$ cat config.mk
export PLATFORM = ihp-sg13g2
export DESIGN_NAME = branch_resolve_unit_flat
export DESIGN_NICKNAME = d
export VERILOG_FILES = /design/src/rtl/lc3b_types.sv /design/src/rtl/branch_resolve_unit_if.sv /design/src/rtl/branch_compare.sv /design/src/rtl/branch_resolve_unit.sv /design/src/flat_wrapper.sv
export SDC_FILE = /design/constraint.sdc
export NUM_CORES = 1
export LEC_CHECK = 0
export BUFFER_PORTS_ARGS = -buffer_cell sg13g2_buf_1
export CELL_PAD_IN_SITES_DETAIL_PLACEMENT = 1
export CELL_PAD_IN_SITES_GLOBAL_PLACEMENT = 1
export CORE_MARGIN = 24
export CORE_UTILIZATION = 39
export DETAILED_ROUTE_END_ITERATION = 10
export PLACE_DENSITY_LB_ADDON = 0.1
export SLEW_MARGIN = 20
export SYNTH_ARGS = -nofsm -noshare
export SYNTH_HDL_FRONTEND = slang
export SYNTH_HIERARCHICAL = 1
export SYNTH_SLANG_ARGS = --single-unit
$ cat constraint.sdc
create_clock -name clk -period 1.9 [get_ports clk]
set_input_delay 0.38 -clock clk [delete_from_list [all_inputs] [get_ports clk]]
set_output_delay 0.38 -clock clk [all_outputs]
set_load 0.01 [all_outputs]
$ cat src/rtl/lc3b_types.sv
// Shared LC-3b types: opcodes, word type, branch-resolve FSM states and predictor widths.
package lc3b_types;

  typedef logic [15:0] lc3b_word;

  typedef enum logic [3:0] {
    op_br   = 4'b0000,
    op_add  = 4'b0001,
    op_ldb  = 4'b0010,
    op_stb  = 4'b0011,
    op_jsr  = 4'b0100,
    op_and  = 4'b0101,
    op_ldr  = 4'b0110,
    op_str  = 4'b0111,
    op_rti  = 4'b1000,
    op_not  = 4'b1001,
    op_ldi  = 4'b1010,
    op_sti  = 4'b1011,
    op_jmp  = 4'b1100,
    op_shf  = 4'b1101,
    op_lea  = 4'b1110,
    op_trap = 4'b1111
  } lc3b_opcode;

  localparam int unsigned BHR_WIDTH     = 10;
  localparam int unsigned PHT_IDX_WIDTH = 10;

  typedef enum logic [1:0] {
    StIdle     = 2'd0,
    StRedirect = 2'd1,
    StBlank    = 2'd2
  } bru_state_t;

endpackage

$ cat src/rtl/branch_resolve_unit_if.sv
// EX-stage inputs and predictor-update / redirect outputs of the branch resolve unit.
// Counter signals exist only when BRU_PERF_CNT_EN is defined.
interface branch_resolve_unit_if;
  import lc3b_types::*;

  logic                     valid_EX;
  lc3b_opcode               opcode_EX;
  lc3b_word                 pc_EX;
  lc3b_word                 pc_plus2_EX;
  logic [2:0]               nzp_EX;
  logic [2:0]               cc;
  lc3b_word                 target_EX;
  logic                     pred_taken_EX;
  lc3b_word                 pred_target_EX;
  logic [BHR_WIDTH-1:0]     history_EX;
  logic                     stall;

  logic                     is_branch_EX_MEM;
  logic                     branched_EX_MEM;
  logic [PHT_IDX_WIDTH-1:0] pc_out_EX_MEM;
  logic [BHR_WIDTH-1:0]     branch_history_EX_MEM;
  lc3b_word                 branch_address_EX_MEM;
  logic                     redirect;
  lc3b_word                 redirect_pc;
  logic                     flush_IF_ID;
  logic                     flush_ID_EX;
`ifdef BRU_PERF_CNT_EN
  logic [15:0]              branch_count;
  logic [15:0]              mispredict_count;
`endif

  modport master (
    output valid_EX, opcode_EX, pc_EX, pc_plus2_EX, nzp_EX, cc, target_EX,
           pred_taken_EX, pred_target_EX, history_EX, stall,
`ifdef BRU_PERF_CNT_EN
    input  branch_count, mispredict_count,
`endif
    input  is_branch_EX_MEM, branched_EX_MEM, pc_out_EX_MEM, branch_history_EX_MEM,
           branch_address_EX_MEM, redirect, redirect_pc, flush_IF_ID, flush_ID_EX
  );

  modport slave (
    input  valid_EX, opcode_EX, pc_EX, pc_plus2_EX, nzp_EX, cc, target_EX,
           pred_taken_EX, pred_target_EX, history_EX, stall,
`ifdef BRU_PERF_CNT_EN
    output branch_count, mispredict_count,
`endif
    output is_branch_EX_MEM, branched_EX_MEM, pc_out_EX_MEM, branch_history_EX_MEM,
           branch_address_EX_MEM, redirect, redirect_pc, flush_IF_ID, flush_ID_EX
  );

endinterface

$ cat src/rtl/branch_compare.sv
// Combinational direction/target resolution of a control-flow instruction in EX.
module branch_compare
  import lc3b_types::*;
(
  input  lc3b_opcode opcode_i,
  input  logic [2:0] nzp_i,
  input  logic [2:0] cc_i,
  input  logic       pred_taken_i,
  input  lc3b_word   pred_target_i,
  input  lc3b_word   target_i,
  output logic       is_ctrl_o,
  output logic       taken_o,
  output logic       mispredict_o
);

  always_comb begin
    is_ctrl_o = 1'b0;
    taken_o   = 1'b0;
    case (opcode_i)
      op_br: begin
        is_ctrl_o = 1'b1;
        taken_o   = |(nzp_i & cc_i);
      end
      op_jmp, op_jsr, op_trap: begin
        is_ctrl_o = 1'b1;
        taken_o   = 1'b1;
      end
      default: ;
    endcase
    // A correct direction still mispredicts when a taken target is wrong.
    mispredict_o = (pred_taken_i != taken_o) ||
                   (pred_taken_i && taken_o && (pred_target_i != target_i));
  end

endmodule

$ cat src/rtl/branch_resolve_unit.sv
// Resolves branches in EX, emits predictor updates and drives the redirect/flush sequence.
// Optional performance counters are built when BRU_PERF_CNT_EN is defined.
module branch_resolve_unit
  import lc3b_types::*;
(
  input logic                 clk,
  input logic                 reset,
  branch_resolve_unit_if.slave bus
);

  bru_state_t state_q, state_d;
  logic       is_ctrl, taken, mispredict, resolve;

  logic                     is_branch_q, branched_q;
  logic [PHT_IDX_WIDTH-1:0] pc_out_q;
  logic [BHR_WIDTH-1:0]     history_q;
  lc3b_word                 address_q, redirect_pc_q;

  logic unused_pc_bits;
  assign unused_pc_bits = ^{bus.pc_EX[15:11], bus.pc_EX[0]};

  branch_compare u_compare (
    .opcode_i      (bus.opcode_EX),
    .nzp_i         (bus.nzp_EX),
    .cc_i          (bus.cc),
    .pred_taken_i  (bus.pred_taken_EX),
    .pred_target_i (bus.pred_target_EX),
    .target_i      (bus.target_EX),
    .is_ctrl_o     (is_ctrl),
    .taken_o       (taken),
    .mispredict_o  (mispredict)
  );

  // Only IDLE accepts work; anything seen during the flush is wrong-path.
  assign resolve = (state_q == StIdle) && bus.valid_EX && !bus.stall && is_ctrl;

  always_comb begin
    state_d         = state_q;
    bus.redirect    = 1'b0;
    bus.flush_IF_ID = 1'b0;
    bus.flush_ID_EX = 1'b0;
    case (state_q)
      StIdle: begin
        if (resolve && mispredict) state_d = StRedirect;
      end
      StRedirect: begin
        bus.redirect    = 1'b1;
        bus.flush_IF_ID = 1'b1;
        bus.flush_ID_EX = 1'b1;
        if (!bus.stall) state_d = StBlank;
      end
      StBlank: begin
        bus.flush_ID_EX = 1'b1;
        if (!bus.stall) state_d = StIdle;
      end
      default: state_d = StIdle;
    endcase
  end

  always_ff @(posedge clk) begin
    if (reset) begin
      state_q       <= StIdle;
      is_branch_q   <= 1'b0;
      branched_q    <= 1'b0;
      pc_out_q      <= '0;
      history_q     <= '0;
      address_q     <= '0;
      redirect_pc_q <= '0;
    end else begin
      state_q     <= state_d;
      is_branch_q <= resolve;
      if (resolve) begin
        branched_q <= taken;
        pc_out_q   <= bus.pc_EX[10:1];
        history_q  <= bus.history_EX;
        address_q  <= bus.target_EX;
        if (mispredict) redirect_pc_q <= taken ? bus.target_EX : bus.pc_plus2_EX;
      end
    end
  end

  assign bus.is_branch_EX_MEM      = is_branch_q;
  assign bus.branched_EX_MEM       = branched_q;
  assign bus.pc_out_EX_MEM         = pc_out_q;
  assign bus.branch_history_EX_MEM = history_q;
  assign bus.branch_address_EX_MEM = address_q;
  assign bus.redirect_pc           = redirect_pc_q;

`ifdef BRU_PERF_CNT_EN
  logic [15:0] branch_count_q, mispredict_count_q;

  always_ff @(posedge clk) begin
    if (reset) begin
      branch_count_q     <= '0;
      mispredict_count_q <= '0;
    end else if (resolve) begin
      if (branch_count_q != 16'hFFFF) branch_count_q <= branch_count_q + 16'd1;
      if (mispredict && (mispredict_count_q != 16'hFFFF)) begin
        mispredict_count_q <= mispredict_count_q + 16'd1;
      end
    end
  end

  assign bus.branch_count     = branch_count_q;
  assign bus.mispredict_count = mispredict_count_q;
`endif

endmodule

$ cat src/flat_wrapper.sv
// flat-port wrapper written by rule: the top's interface ports become plain ports
module branch_resolve_unit_flat import lc3b_types::*;
  (clk, reset, bus_valid_EX, bus_opcode_EX, bus_pc_EX, bus_pc_plus2_EX, bus_nzp_EX, bus_cc, bus_target_EX, bus_pred_taken_EX, bus_pred_target_EX, bus_history_EX, bus_stall, bus_is_branch_EX_MEM, bus_branched_EX_MEM, bus_pc_out_EX_MEM, bus_branch_history_EX_MEM, bus_branch_address_EX_MEM, bus_redirect, bus_redirect_pc, bus_flush_IF_ID, bus_flush_ID_EX);
  branch_resolve_unit_if bus_i ();
  input logic clk;
  input logic reset;
  input wire logic [$bits(bus_i.valid_EX)-1:0] bus_valid_EX;
  input wire logic [$bits(bus_i.opcode_EX)-1:0] bus_opcode_EX;
  input wire logic [$bits(bus_i.pc_EX)-1:0] bus_pc_EX;
  input wire logic [$bits(bus_i.pc_plus2_EX)-1:0] bus_pc_plus2_EX;
  input wire logic [$bits(bus_i.nzp_EX)-1:0] bus_nzp_EX;
  input wire logic [$bits(bus_i.cc)-1:0] bus_cc;
  input wire logic [$bits(bus_i.target_EX)-1:0] bus_target_EX;
  input wire logic [$bits(bus_i.pred_taken_EX)-1:0] bus_pred_taken_EX;
  input wire logic [$bits(bus_i.pred_target_EX)-1:0] bus_pred_target_EX;
  input wire logic [$bits(bus_i.history_EX)-1:0] bus_history_EX;
  input wire logic [$bits(bus_i.stall)-1:0] bus_stall;
  output wire logic [$bits(bus_i.is_branch_EX_MEM)-1:0] bus_is_branch_EX_MEM;
  output wire logic [$bits(bus_i.branched_EX_MEM)-1:0] bus_branched_EX_MEM;
  output wire logic [$bits(bus_i.pc_out_EX_MEM)-1:0] bus_pc_out_EX_MEM;
  output wire logic [$bits(bus_i.branch_history_EX_MEM)-1:0] bus_branch_history_EX_MEM;
  output wire logic [$bits(bus_i.branch_address_EX_MEM)-1:0] bus_branch_address_EX_MEM;
  output wire logic [$bits(bus_i.redirect)-1:0] bus_redirect;
  output wire logic [$bits(bus_i.redirect_pc)-1:0] bus_redirect_pc;
  output wire logic [$bits(bus_i.flush_IF_ID)-1:0] bus_flush_IF_ID;
  output wire logic [$bits(bus_i.flush_ID_EX)-1:0] bus_flush_ID_EX;
  assign bus_i.valid_EX = bus_valid_EX;
  assign bus_i.opcode_EX = bus_opcode_EX;
  assign bus_i.pc_EX = bus_pc_EX;
  assign bus_i.pc_plus2_EX = bus_pc_plus2_EX;
  assign bus_i.nzp_EX = bus_nzp_EX;
  assign bus_i.cc = bus_cc;
  assign bus_i.target_EX = bus_target_EX;
  assign bus_i.pred_taken_EX = bus_pred_taken_EX;
  assign bus_i.pred_target_EX = bus_pred_target_EX;
  assign bus_i.history_EX = bus_history_EX;
  assign bus_i.stall = bus_stall;
  assign bus_is_branch_EX_MEM = bus_i.is_branch_EX_MEM;
  assign bus_branched_EX_MEM = bus_i.branched_EX_MEM;
  assign bus_pc_out_EX_MEM = bus_i.pc_out_EX_MEM;
  assign bus_branch_history_EX_MEM = bus_i.branch_history_EX_MEM;
  assign bus_branch_address_EX_MEM = bus_i.branch_address_EX_MEM;
  assign bus_redirect = bus_i.redirect;
  assign bus_redirect_pc = bus_i.redirect_pc;
  assign bus_flush_IF_ID = bus_i.flush_IF_ID;
  assign bus_flush_ID_EX = bus_i.flush_ID_EX;
  branch_resolve_unit u_core (.clk(clk), .reset(reset), .bus(bus_i));
endmodule
After elaboration in Yosys (flattened, before gate mapping). Index checks and enable logic that the tools add are counted. W data, S select, Z words.

Output and inout port bits: 57. Bits in registers: 56. Input port bits: 89.

Bitwise logic cells: 1. Mux-type cells: 9. Reductions and logical operators: 16. Eq/ne operators: 10.

Operators with widths (number): $mux W16 (1); $ne A16 B16 Y1 (1); $eq A4 B4 Y1 const B (2); $logic_and A1 B1 Y1 (6); $mux W2 (3); $ne A2 B2 Y1 const B (3); $pmux W2 S3 (1); $reduce_or A3 Y1 (2); $eq A4 B3 Y1 const B (1); $logic_not A4 Y1 (1); $reduce_or A4 Y1 (1); $and A3 B3 Y3 (1); $mux W1 (3); $reduce_and A3 Y1 (1); $eq A2 B1 Y1 const B (1); $eq A2 B2 Y1 const B (1); $logic_not A2 Y1 (1); $pmux W1 S2 (1); $reduce_and A2 Y1 (1); $reduce_or A2 Y1 (1); $logic_not A1 Y1 (1); $logic_or A1 B1 Y1 (1); $ne A1 B1 Y1 (1).

Depth between registers and ports, before layout. Gate-level depths: netlist of the first run.

Depth after elaboration: 9. Gate-level depth with buffers: 9.

By module. The synthesis of the first run kept the hierarchy.

Modules (own cells, without submodules): branch_resolve_unit (area each 5310.7 sq um, cells each 282, sequential area each 2743.4 sq um, instances 1); branch_compare (area each 402.8 sq um, cells each 33, sequential area each 0.0 sq um, instances 1).

Worst setup path before layout of the first run. No wires, ideal clock.

Kind: input -> register. Start: input port bus_opcode_EX[1]. End: register u_core.redirect_pc_q[10] (netlist: u_core/bus.redirect_pc[10]). Cell stages on the path: 9. Slack: 451 ps. Arrival: 1331 ps. Path buffers: 2. Path through: or2_1 o21ai_1 a21oi_1 a21oi_2 nand2b_1 or4_1 buf_4 buf_8 mux2_1.

RTL lines: from (decl) (RTL line flat_wrapper.sv:8) `input wire logic [$bits(bus_i.opcode_EX)-1:0] bus_opcode_EX;`; $eq A4 B4 Y1, or another cell as far along (RTL line branch_compare.sv:19) `case (opcode_i)`; $reduce_or A4 Y1 (no source line) *; $mux W1 * (RTL line branch_compare.sv:19); via u_core.is_ctrl (RTL line branch_resolve_unit.sv:12) `logic is_ctrl, taken, mispredict, resolve;`; $logic_and A1 B1 Y1 * (RTL line branch_resolve_unit.sv:35) `assign resolve = (state_q == StIdle) && bus.valid_EX && !bus.stall && is_ctrl;`; $reduce_and A2 Y1 (no source line) *; to (signal assigned) (RTL line branch_resolve_unit.sv:77) `if (mispredict) redirect_pc_q <= taken ? bus.target_EX : bus.pc_plus2_EX;`; to (decl) (RTL line branch_resolve_unit.sv:17) `lc3b_word address_q, redirect_pc_q;`.

Mark *: on every way through the listed nets, which the timed path passes. The rest lies on a longest branch. A chain may end at the register's enable or synchronous reset.

Final worst setup path of the first run.
Start: input port bus_opcode_EX[1]. End: register u_core.pc_out_q[4] (netlist: u_core/bus.pc_out_EX_MEM[4]).

Longest elaborated chain between the ends: 4.

Ends and longest elaborated chain: $eq A4 B4 Y1, or another cell as far along (RTL line branch_compare.sv:19); $reduce_or A4 Y1 (no source line) *; $mux W1 * (RTL line branch_compare.sv:19); via u_core.is_ctrl (RTL line branch_resolve_unit.sv:12); $logic_and A1 B1 Y1 * (RTL line branch_resolve_unit.sv:35); to (signal assigned) (RTL line branch_resolve_unit.sv:74) `pc_out_q <= bus.pc_EX[10:1];`; to (decl) (RTL line branch_resolve_unit.sv:15) `logic [PHT_IDX_WIDTH-1:0] pc_out_q;`.

Marked as above.

==> results of run 1 <==
==> flip-flops by register name (all words and copies together) (netlist names) <==
register,count
u_core/bus.branch_history_EX_MEM,10
u_core/bus.is_branch_EX_MEM,1
u_core/bus.pc_out_EX_MEM,10
u_core/bus.branched_EX_MEM,1
u_core/bus.redirect_pc,16
u_core/state_q,2
u_core/bus.branch_address_EX_MEM,16
==> path summary, 6_finish.rpt <==
kind | startpoint | slack [ns] | endpoint
worst max-delay path | bus_opcode_EX[1] | 0.46 | u_core/bus.pc_out_EX_MEM[4]
worst min-delay path | u_core/state_q[1] | 0.38 | u_core/state_q[1]
worst max register to register | u_core/state_q[1] | 0.79 | u_core/bus.pc_out_EX_MEM[4]
worst min register to register | u_core/state_q[1] | 0.38 | u_core/state_q[1]
==> where the power goes <==
| part | internal [mW] | switching, mW |
|---|---|---|
| clock network | 0.175 | 0.257 |
| logic | 0.118 | 0.120 |
| registers | 1.62 | 0.00633 |
| total | 1.91 | 0.383 |
==> per-layer routing <==
layer | global-route usage [%] | vias up | routed length (um)
Metal3 | 10.3 | 24 | 5870
Metal2 | 18.0 | 1104 | 8310
Metal4 | 0 | 0 | 96
Metal5 | 0 | - | 0
Metal1 | - | 1453 | -
==> final cells by class <==
type / instances / area, um2 / area share [%]
clock buffer: 9 / 131 / 1.80
tie: 56 / 406 / 5.60
timing repair buffer: 172 / 1260 / 17.3
multi-input combinational: 236 / 2720 / 37.5
sequential: 56 / 2740 / 37.8
==> layout by cell type, fill, tap and decap left out, types with 4 or more instances in the layout <==
cell / n
a21oi_1: 20
buf_1: 166
buf_2: 6
buf_4: 9
dfrbpq_1: 56
mux2_1: 53
nand2_1: 19
nand2b_1: 18
nand4_1: 4
nor2b_1: 93
tiehi: 56
xnor2_1: 13
xor2_1: 4
==> stage by stage <==
stage / std cells / cell area [um2] / power (mW)
finish: 529 / 7260 / 2.29
detailed placement: 520 / 7130 / 1.89
floorplan: 370 / 6110 / 1.80
CTS: 529 / 7260 / 2.32
global placement: 520 / 7130 / 1.88
global route: 529 / 7260 / 2.39
==> logic make-up after synthesis <==
group	share of synthesized area, %
flip-flops	48.0
XOR/XNOR	4.32
other	0.127
multiplexers	16.8
AND/OR/NAND/NOR	22.7
buffers and inverters	4.19
AO/OA/AOI/OAI	3.78
==> worst register-to-register path, delay by kind of cell, from the launching register on <==
| kind | cells | stage delay, ns |
|---|---|---|
| buffers and inverters | 2 | 0.37 |
| flip-flops | 1 | 0.23 |
| multiplexers | 1 | 0.21 |
| AND/OR/NAND/NOR | 1 | 0.19 |
==> results.sh, run 1 <==
export IMPL_die_h_um=169
export IMPL_n_tap_cell=0
export IMPL_post_cts_resized=0
export IMPL_cts_buffers=9
export IMPL_die_area_um2=28600
export IMPL_grt_max_degree=9
export IMPL_min_path_type="reg -> reg"
export IMPL_drc=0
export IMPL_run_status="finished, final reports clean"
export IMPL_ys_types=26
export IMPL_clock_root_buffer="buf_4"
export IMPL_tritoncts="done"
export IMPL_synthCells=315
export IMPL_core_rowCount=31
export IMPL_cp_depth=8
export IMPL_netlist_area_um2=5710
export IMPL_nets=620
export IMPL_crit_required_ns=2.02
export IMPL_clkLatencyLatePin_ns=0.24
export IMPL_fin_crit_sh_pct=75.9
export IMPL_dp_final_hpwl_um=12200
export IMPL_hold_slack_ns=0.378
export IMPL_cp_buffers_inverters=3
export IMPL_ctsHoldBuffers=0
export IMPL_core_area_um2=14200
export IMPL_path_max_fanout=7
export IMPL_vdd_ir_drop_max_uv=8270
export IMPL_clk_path_buf_depth=2
export IMPL_yosysSeqAreaShare_pct=48.0
export IMPL_slew_headroom_pct=90.9
export IMPL_initial_utilization_pct=40.3
export IMPL_clock_sinks=56
export IMPL_cp_slowest_cell="mux2_1"
export IMPL_rsz0062_at_grt="no"
export IMPL_p_per_area_nw_per_um2=316
export IMPL_tns_ns=0
export IMPL_synth_top_cell_by_area="dfrbpq_1"
export IMPL_antenna_found_initial=0
export IMPL_gp_congestion=0.532
export IMPL_arrival_ns=1.56
export IMPL_post_synth_top_count_cell="nor2b_1"
export IMPL_ant_nets=0
export IMPL_post_place_ws_ns=0.179
export IMPL_worst_hold_path_num_cells=2
export IMPL_ys_ff_latch=56
export IMPL_grt_pass1_vias=2933
export IMPL_leakagePower_nw=413
export IMPL_critical_path_most_common_cell="buf_1"
export IMPL_io_pins=146
export IMPL_drv_fanout=0
export IMPL_route_vias_total=2581
export IMPL_drv_cap=0
export IMPL_via_per_inst=4.88
export IMPL_yosysWarnings=5
export IMPL_postCtsSetupBuffers=0
export IMPL_clock_skew_ns=0.00578
export IMPL_syn2layout_area_growth_pct=27.1
export IMPL_die_width_um=169
export IMPL_fillers=1003
export IMPL_worst_setup_path_type="in -> reg"
export IMPL_synthFlopType="dfrbpq_1"
export IMPL_max_freq_ghz=0.694
export IMPL_path_cells="buf_1, or2_1, o21ai_1, nand2_2, nor4_2, buf_2, buf_1, mux2_1"
export IMPL_cp_slowest_stage_delay_ns=0.21
export IMPL_h_tree_depth=3
export IMPL_critPathTopFamily="buffers and inverters"
export IMPL_routed_wl_um=14300
export IMPL_synth_commonest_cells="nor2b_1 (93), dfrbpq_1 (56), mux2_1 (53)"
export IMPL_clkTransAtPathRegs_ns=0.05
export IMPL_r2r_cells=4
export IMPL_startpoint_type="input pin"
export IMPL_postLayoutCoreUtil_pct=51.2
export IMPL_layout_setup_ws_ns=0.459
export IMPL_drv_slew=0
export IMPL_drt_iter0_drc=113
export IMPL_synth_top_area_share_pct=48.0
export IMPL_synth_area_leaders="dfrbpq_1 (48%), mux2_1 (17%), nor2b_1 (15%)"
export IMPL_drive_gt1_share_pct=3.40
export IMPL_grt_usage_pct=6.86
export IMPL_grt_first_pass_wirelength_um=21400
export IMPL_critPathCaptureType="register"
export IMPL_finalSetupViolations=0
export IMPL_first_pass_iters=4
export IMPL_hold_viol=0
export IMPL_wl_per_cell_um=27.0
export IMPL_io_buffers=139
export IMPL_diodes=0
export IMPL_post_route_min_period_ns=1.44
export IMPL_worst_pin_slew_ns=0.229
export IMPL_postSynthAreaPerCell_um2=18.1
export IMPL_overflow=0
No activity file was read; power rests on OpenSTA's default activity.
==> run 2: changes to the inputs <==
==> constraint.sdc (replaced) <==
create_clock -name clk -period 1.45 [get_ports clk]
set_input_delay 0.29 -clock clk [delete_from_list [all_inputs] [get_ports clk]]
set_output_delay 0.29 -clock clk [all_outputs]
set_load 0.01 [all_outputs]
==> run 2 against run 1 <==
Effect of this change:
- final area is 4.2% higher
- critical path depth is 1 higher
- clock power is 32% higher
- setup slack worse by 0.29 ns
- utilization is 2.2 points higher
- sequential share of layout area is 1.5 points lower
- critical endpoint is now u_core/bus.pc_out_EX_MEM[7]
- largest power group unchanged
==> results.sh, run 2 (synthesis results as in run 1) <==
export IMPL_grt_usage_pct=7.06
export IMPL_die_area_um2=28600
export IMPL_layout_commonest_cell="buf_1"
export IMPL_clock_sinks=56
export IMPL_antenna_found_initial=0
export IMPL_overflow=0
export IMPL_io_buffers=139
export IMPL_nets=650
export IMPL_run_status="finished, final reports clean"
export IMPL_postCtsSetupBuffers=0
export IMPL_via_per_inst=4.90
export IMPL_p_per_area_nw_per_um2=401
export IMPL_die_h_um=169
export IMPL_rsz0062_at_grt="no"
export IMPL_grt_first_pass_wirelength_um=22000
export IMPL_drv_cap=0
export IMPL_worst_pin_slew_ns=0.197
export IMPL_routed_wl_um=14700
export IMPL_post_route_min_period_ns=1.28
export IMPL_arrival_ns=1.41
export IMPL_post_cts_resized=0
export IMPL_first_pass_iters=4
export IMPL_drc=0
export IMPL_drive_gt1_share_pct=6.26
export IMPL_r2r_cells=4
export IMPL_layout_setup_ws_ns=0.170
export IMPL_core_rowCount=31
export IMPL_clkTransAtPathRegs_ns=0.06
export IMPL_clk_path_buf_depth=2
export IMPL_grt_max_degree=9
export IMPL_drv_slew=0
export IMPL_fin_crit_sh_pct=88.3
export IMPL_reg2reg_from="u_core/state_q[1]"
export IMPL_h_tree_depth=3
export IMPL_hold_slack_ns=0.297
export IMPL_tritoncts="done"
export IMPL_hp_start="bus_pc_EX[3]"
export IMPL_worst_hold_path_num_cells=3
export IMPL_worst_setup_path_type="in -> reg"
export IMPL_hold_viol=0
export IMPL_placed_area_um2=7440
export IMPL_critPathCaptureType="register"
export IMPL_wl_per_cell_um=26.2
export IMPL_ant_nets=0
export IMPL_initial_utilization_pct=40.3
export IMPL_gp_congestion=0.529
export IMPL_finalSetupViolations=0
export IMPL_final_area_um2=7570
export IMPL_slew_headroom_pct=92.1
export IMPL_max_freq_ghz=0.781
export IMPL_grt_pass1_vias=3026
export IMPL_ctsHoldBuffers=0
export IMPL_whs_endpoint="u_core/bus.pc_out_EX_MEM[2]"
export IMPL_die_width_um=169
export IMPL_cts_buffers=9
export IMPL_post_place_ws_ns=-0.0948
export IMPL_leakagePower_nw=387
export IMPL_reg2reg_to="u_core/bus.pc_out_EX_MEM[7]"
export IMPL_path_max_fanout=6
export IMPL_dp_final_hpwl_um=12800
export IMPL_diodes=0
export IMPL_syn2layout_area_growth_pct=32.5
export IMPL_ff2ff_setup_slack_ns=0.46
export IMPL_clkLatencyLatePin_ns=0.24
export IMPL_final_cell_mix="buf_1 (179), nor2b_1 (93), dfrbpq_1 (56), tiehi (56), mux2_1 (53)"
export IMPL_io_pins=146
export IMPL_startpoint_type="input pin"
export IMPL_route_vias_total=2737
export IMPL_drv_fanout=0
export IMPL_n_tap_cell=0
export IMPL_clock_root_buffer="buf_4"
export IMPL_clock_skew_ns=0.00479
export IMPL_core_area_um2=14200
export IMPL_crit_required_ns=1.58
export IMPL_drt_iter0_drc=99
export IMPL_vdd_ir_drop_max_uv=3530
export IMPL_min_path_type="in -> reg"
## run 2: routing by layer
metal / part of all wire (%) / wire [um] / GRT usage, %
Metal2: 58 / 8450 / 19.0
Metal3: 41 / 5960 / 10.2
Metal4: 1.7 / 255 / 0
Metal5: 0 / 0 / 0
## run 2: worst max path at each step
stage | slack, ns | cells after the start | to | start
final | 0.17 | 9 | u_core/bus.pc_out_EX_MEM[7] | bus_opcode_EX[1]
after global routing | 0.05 | 9 | u_core/bus.redirect_pc[1] | bus_target_EX[15]
after CTS | 0.16 | 9 | u_core/bus.redirect_pc[1] | bus_target_EX[6]
after detailed placement | -0.09 | 9 | u_core/bus.redirect_pc[1] | bus_target_EX[6]
after global placement | -0.08 | 9 | u_core/bus.redirect_pc[2] | bus_target_EX[9]
after floorplan | 0.09 | 9 | u_core/bus.redirect_pc[10] | bus_opcode_EX[1]
## run 2: where the power goes
| part | switching [mW] | total, mW | internal, mW |
|---|---|---|---|
| Combinational | 0.166 | 0.342 | 0.177 |
| Clock | 0.340 | 0.570 | 0.230 |
| Sequential | 0.00846 | 2.13 | 2.12 |
## run 2: final cells by class
| type | instances | area, um2 |
|---|---|---|
| clock buffers | 9 | 131 |
| fillers | 1031 | 6600 |
| multi-input cells | 236 | 2720 |
| flip-flops and latches | 56 | 2740 |
| tie cells | 56 | 406 |
| repair buffers | 202 | 1570 |
## run 2: worst max-delay path, cell delays in order
cell     delay (ns)
buf_1          0.06
or2_1          0.10
o21ai_1        0.18
buf_1          0.12
nand2_2        0.06
nor4_2         0.13
buf_2          0.15
buf_4          0.13
mux2_1         0.17
## run 2: through the flow
step / utilization, % / setup TNS [ns] / total power [mW] / std cells
2_1_floorplan: - / 0 / 2.35 / 370
3_3_place_gp: 52.5 / -2.74 / 2.49 / 550
3_5_place_dp: 52.5 / -3.75 / 2.50 / 550
4_1_cts: 53.4 / 0 / 3.06 / 559
5_1_grt: 53.4 / 0 / 3.16 / 559
6_report: 53.4 / 0 / 3.04 / 559
==> run 3: changes to the inputs <==
--- a/config.mk
+++ b/config.mk
@@ -12,6 +12,7 @@
 export CORE_UTILIZATION = 39
 export DETAILED_ROUTE_END_ITERATION = 10
 export PLACE_DENSITY_LB_ADDON = 0.1
+export REMOVE_ABC_BUFFERS = 1
 export SLEW_MARGIN = 20
 export SYNTH_ARGS = -nofsm -noshare
 export SYNTH_HDL_FRONTEND = slang
==> run 3 against run 2 <==
Effect of this change:
- sequential power barely moved
- cell count fell by 0.89%
- via count fell by 3.4%
- wire length fell by 4.1%
- clock power fell by 3%
- combinational power rose by 3%
- highest routed layer unchanged
- flip-flop and latch count did not move
- largest power group unchanged
- final area rose by 0.84%
- die area did not move
- hold slack improved by 0.0023 ns
==> results.sh, run 3 (synthesis results as in run 1) <==
export IMPL_tns_ns=0
export IMPL_core_area_um2=14200
export IMPL_power_switching_mw=0.494
export IMPL_min_path_type="in -> reg"
export IMPL_swShare_pct=16.3
export IMPL_grt_usage_pct=6.66
export IMPL_worst_setup_path_type="in -> reg"
export IMPL_wl_per_cell_um=25.4
export IMPL_cts_buffers=9
export IMPL_postLayoutCoreUtil_pct=53.9
export IMPL_path_max_fanout=8
export IMPL_drv_fanout=0
export IMPL_final_area_um2=7640
export IMPL_layout_commonest_cell="buf_1"
export IMPL_hold_slack_ns=0.299
export IMPL_initial_utilization_pct=40.3
export IMPL_ctsHoldBuffers=0
export IMPL_die_h_um=169
export IMPL_overflow=0
export IMPL_drv_cap=0
export IMPL_r2r_cells=4
export IMPL_worst_pin_slew_ns=0.219
export IMPL_p_int_mw=2.54
export IMPL_clkTransAtPathRegs_ns=0.05
export IMPL_drive_gt1_share_pct=6.14
export IMPL_tritoncts="done"
export IMPL_clock_sinks=56
export IMPL_final_cell_mix="buf_1 (175), nor2b_1 (93), dfrbpq_1 (56), tiehi (56), mux2_1 (53)"
export IMPL_die_width_um=169
export IMPL_cp_buffers_inverters=3
export IMPL_antenna_found_initial=0
export IMPL_finalSetupViolations=0
export IMPL_p_per_area_nw_per_um2=397
export IMPL_ff2ff_setup_slack_ns=0.46
export IMPL_pwr_share_comb_pct=11.6
export IMPL_post_cts_resized=0
export IMPL_clock_root_buffer="buf_4"
export IMPL_wl_metal2_um=7710
export IMPL_fin_crit_sh_pct=93.7
export IMPL_routed_wl_um=14100
export IMPL_grt_pass1_vias=2954
export IMPL_h_tree_depth=3
export IMPL_hold_viol=0
export IMPL_whs_endpoint="u_core/state_q[0]"
export IMPL_wl_metal4_um=14
export IMPL_clk_path_buf_depth=2
export IMPL_reg2reg_to="u_core/bus.branch_history_EX_MEM[0]"
export IMPL_dp_final_hpwl_um=12000
export IMPL_max_freq_ghz=0.736
export IMPL_reg2reg_from="u_core/state_q[1]"
export IMPL_route_vias_total=2644
export IMPL_cp_slowest_cell="nor4_1"
export IMPL_diodes=0
export IMPL_core_rowCount=31
export IMPL_syn2layout_area_growth_pct=33.6
export IMPL_gp_congestion=0.552
export IMPL_first_pass_iters=4
export IMPL_critPathTopFamily="simple AND/OR/NAND/NOR gates"
export IMPL_ant_nets=0
export IMPL_grt_max_degree=9
export IMPL_vdd_ir_drop_max_uv=4410
export IMPL_drc=0
export IMPL_drt_iter0_drc=101
export IMPL_fin_cells=554
export IMPL_cp_depth=10
export IMPL_power_mw=3.03
export IMPL_path_cells="buf_1, xnor2_1, nand4_1, buf_2, nor4_1, a21oi_2, nand2b_1, or4_1, buf_4, mux2_1"
export IMPL_hp_start="bus_stall"
export IMPL_postCtsSetupBuffers=0
export IMPL_cp_slowest_stage_delay_ns=0.17
export IMPL_slew_headroom_pct=91.3
export IMPL_dp_cells=545
export IMPL_n_tap_cell=0
export IMPL_rsz0062_at_grt="no"
export IMPL_arrival_ns=1.48
export IMPL_metal3_length_um=6340
export IMPL_leakagePower_nw=386
export IMPL_grt_first_pass_wirelength_um=21000
export IMPL_drv_slew=0
export IMPL_die_area_um2=28600
export IMPL_clkLatencyLatePin_ns=0.23
export IMPL_startpoint_type="input pin"
export IMPL_nets=645
export IMPL_clock_skew_ns=0.00571
export IMPL_worst_hold_path_num_cells=3
export IMPL_crit_required_ns=1.57
export IMPL_io_pins=146
export IMPL_clockPowerShare_pct=18.3
export IMPL_placed_area_um2=7500
export IMPL_critPathCaptureType="register"
export IMPL_post_route_min_period_ns=1.36
export IMPL_post_place_ws_ns=-0.183
export IMPL_run_status="finished, final reports clean"
export IMPL_layout_setup_ws_ns=0.0920
export IMPL_via_per_inst=4.77
export IMPL_pwr_share_seq_pct=70.2
export IMPL_io_buffers=139
run 3: cell count changes in the layout (fill, tap and decap cells not counted):
cell,before,now
buf_8,3,10
buf_2,17,9
buf_1,179,175
run 3: worst max path at each step:
stage | to | start
global route | u_core/bus.redirect_pc[2] | bus_target_EX[11]
CTS | u_core/bus.redirect_pc[9] | bus_target_EX[8]
floorplan | u_core/bus.branch_address_EX_MEM[0] | bus_opcode_EX[1]
detailed placement | u_core/bus.redirect_pc[15] | bus_target_EX[8]
finish | u_core/bus.redirect_pc[12] | bus_target_EX[12]
global placement | u_core/bus.redirect_pc[9] | bus_target_EX[8]
run 3: per-layer routing:
metal   GRT usage [%]  part of all wire (%)  up-vias
Metal5              0                     0        -
Metal2           16.6                    55     1142
Metal1              -                     -     1498
Metal4              0                  0.10        0
Metal3           10.7                    45        4
run 3: final cells by class:
type / instances / area (um2)
clock buffers: 9 / 131
flip-flops and latches: 56 / 2740
fillers: 1029 / 6540
tie cells: 56 / 406
repair buffers: 197 / 1630
multi-input cells: 236 / 2720
run 3: worst reg2reg max path: cells and delay by family, from the launching register on:
| kind | cells | stage delay (ns) |
|---|---|---|
| buffers and inverters | 2 | 0.27 |
| flip-flops | 1 | 0.23 |
| AND/OR/NAND/NOR | 1 | 0.19 |
| multiplexers | 1 | 0.18 |
run 3: power by group through the flow:
stage / logic, mW / clock network, mW / registers [mW]
finish: 0.351 / 0.554 / 2.13
global route: 0.390 / 0.646 / 2.12
CTS: 0.356 / 0.589 / 2.13
detailed placement: 0.354 / 0 / 2.16
global placement: 0.345 / 0 / 2.16
floorplan: 0.162 / 0 / 2.16
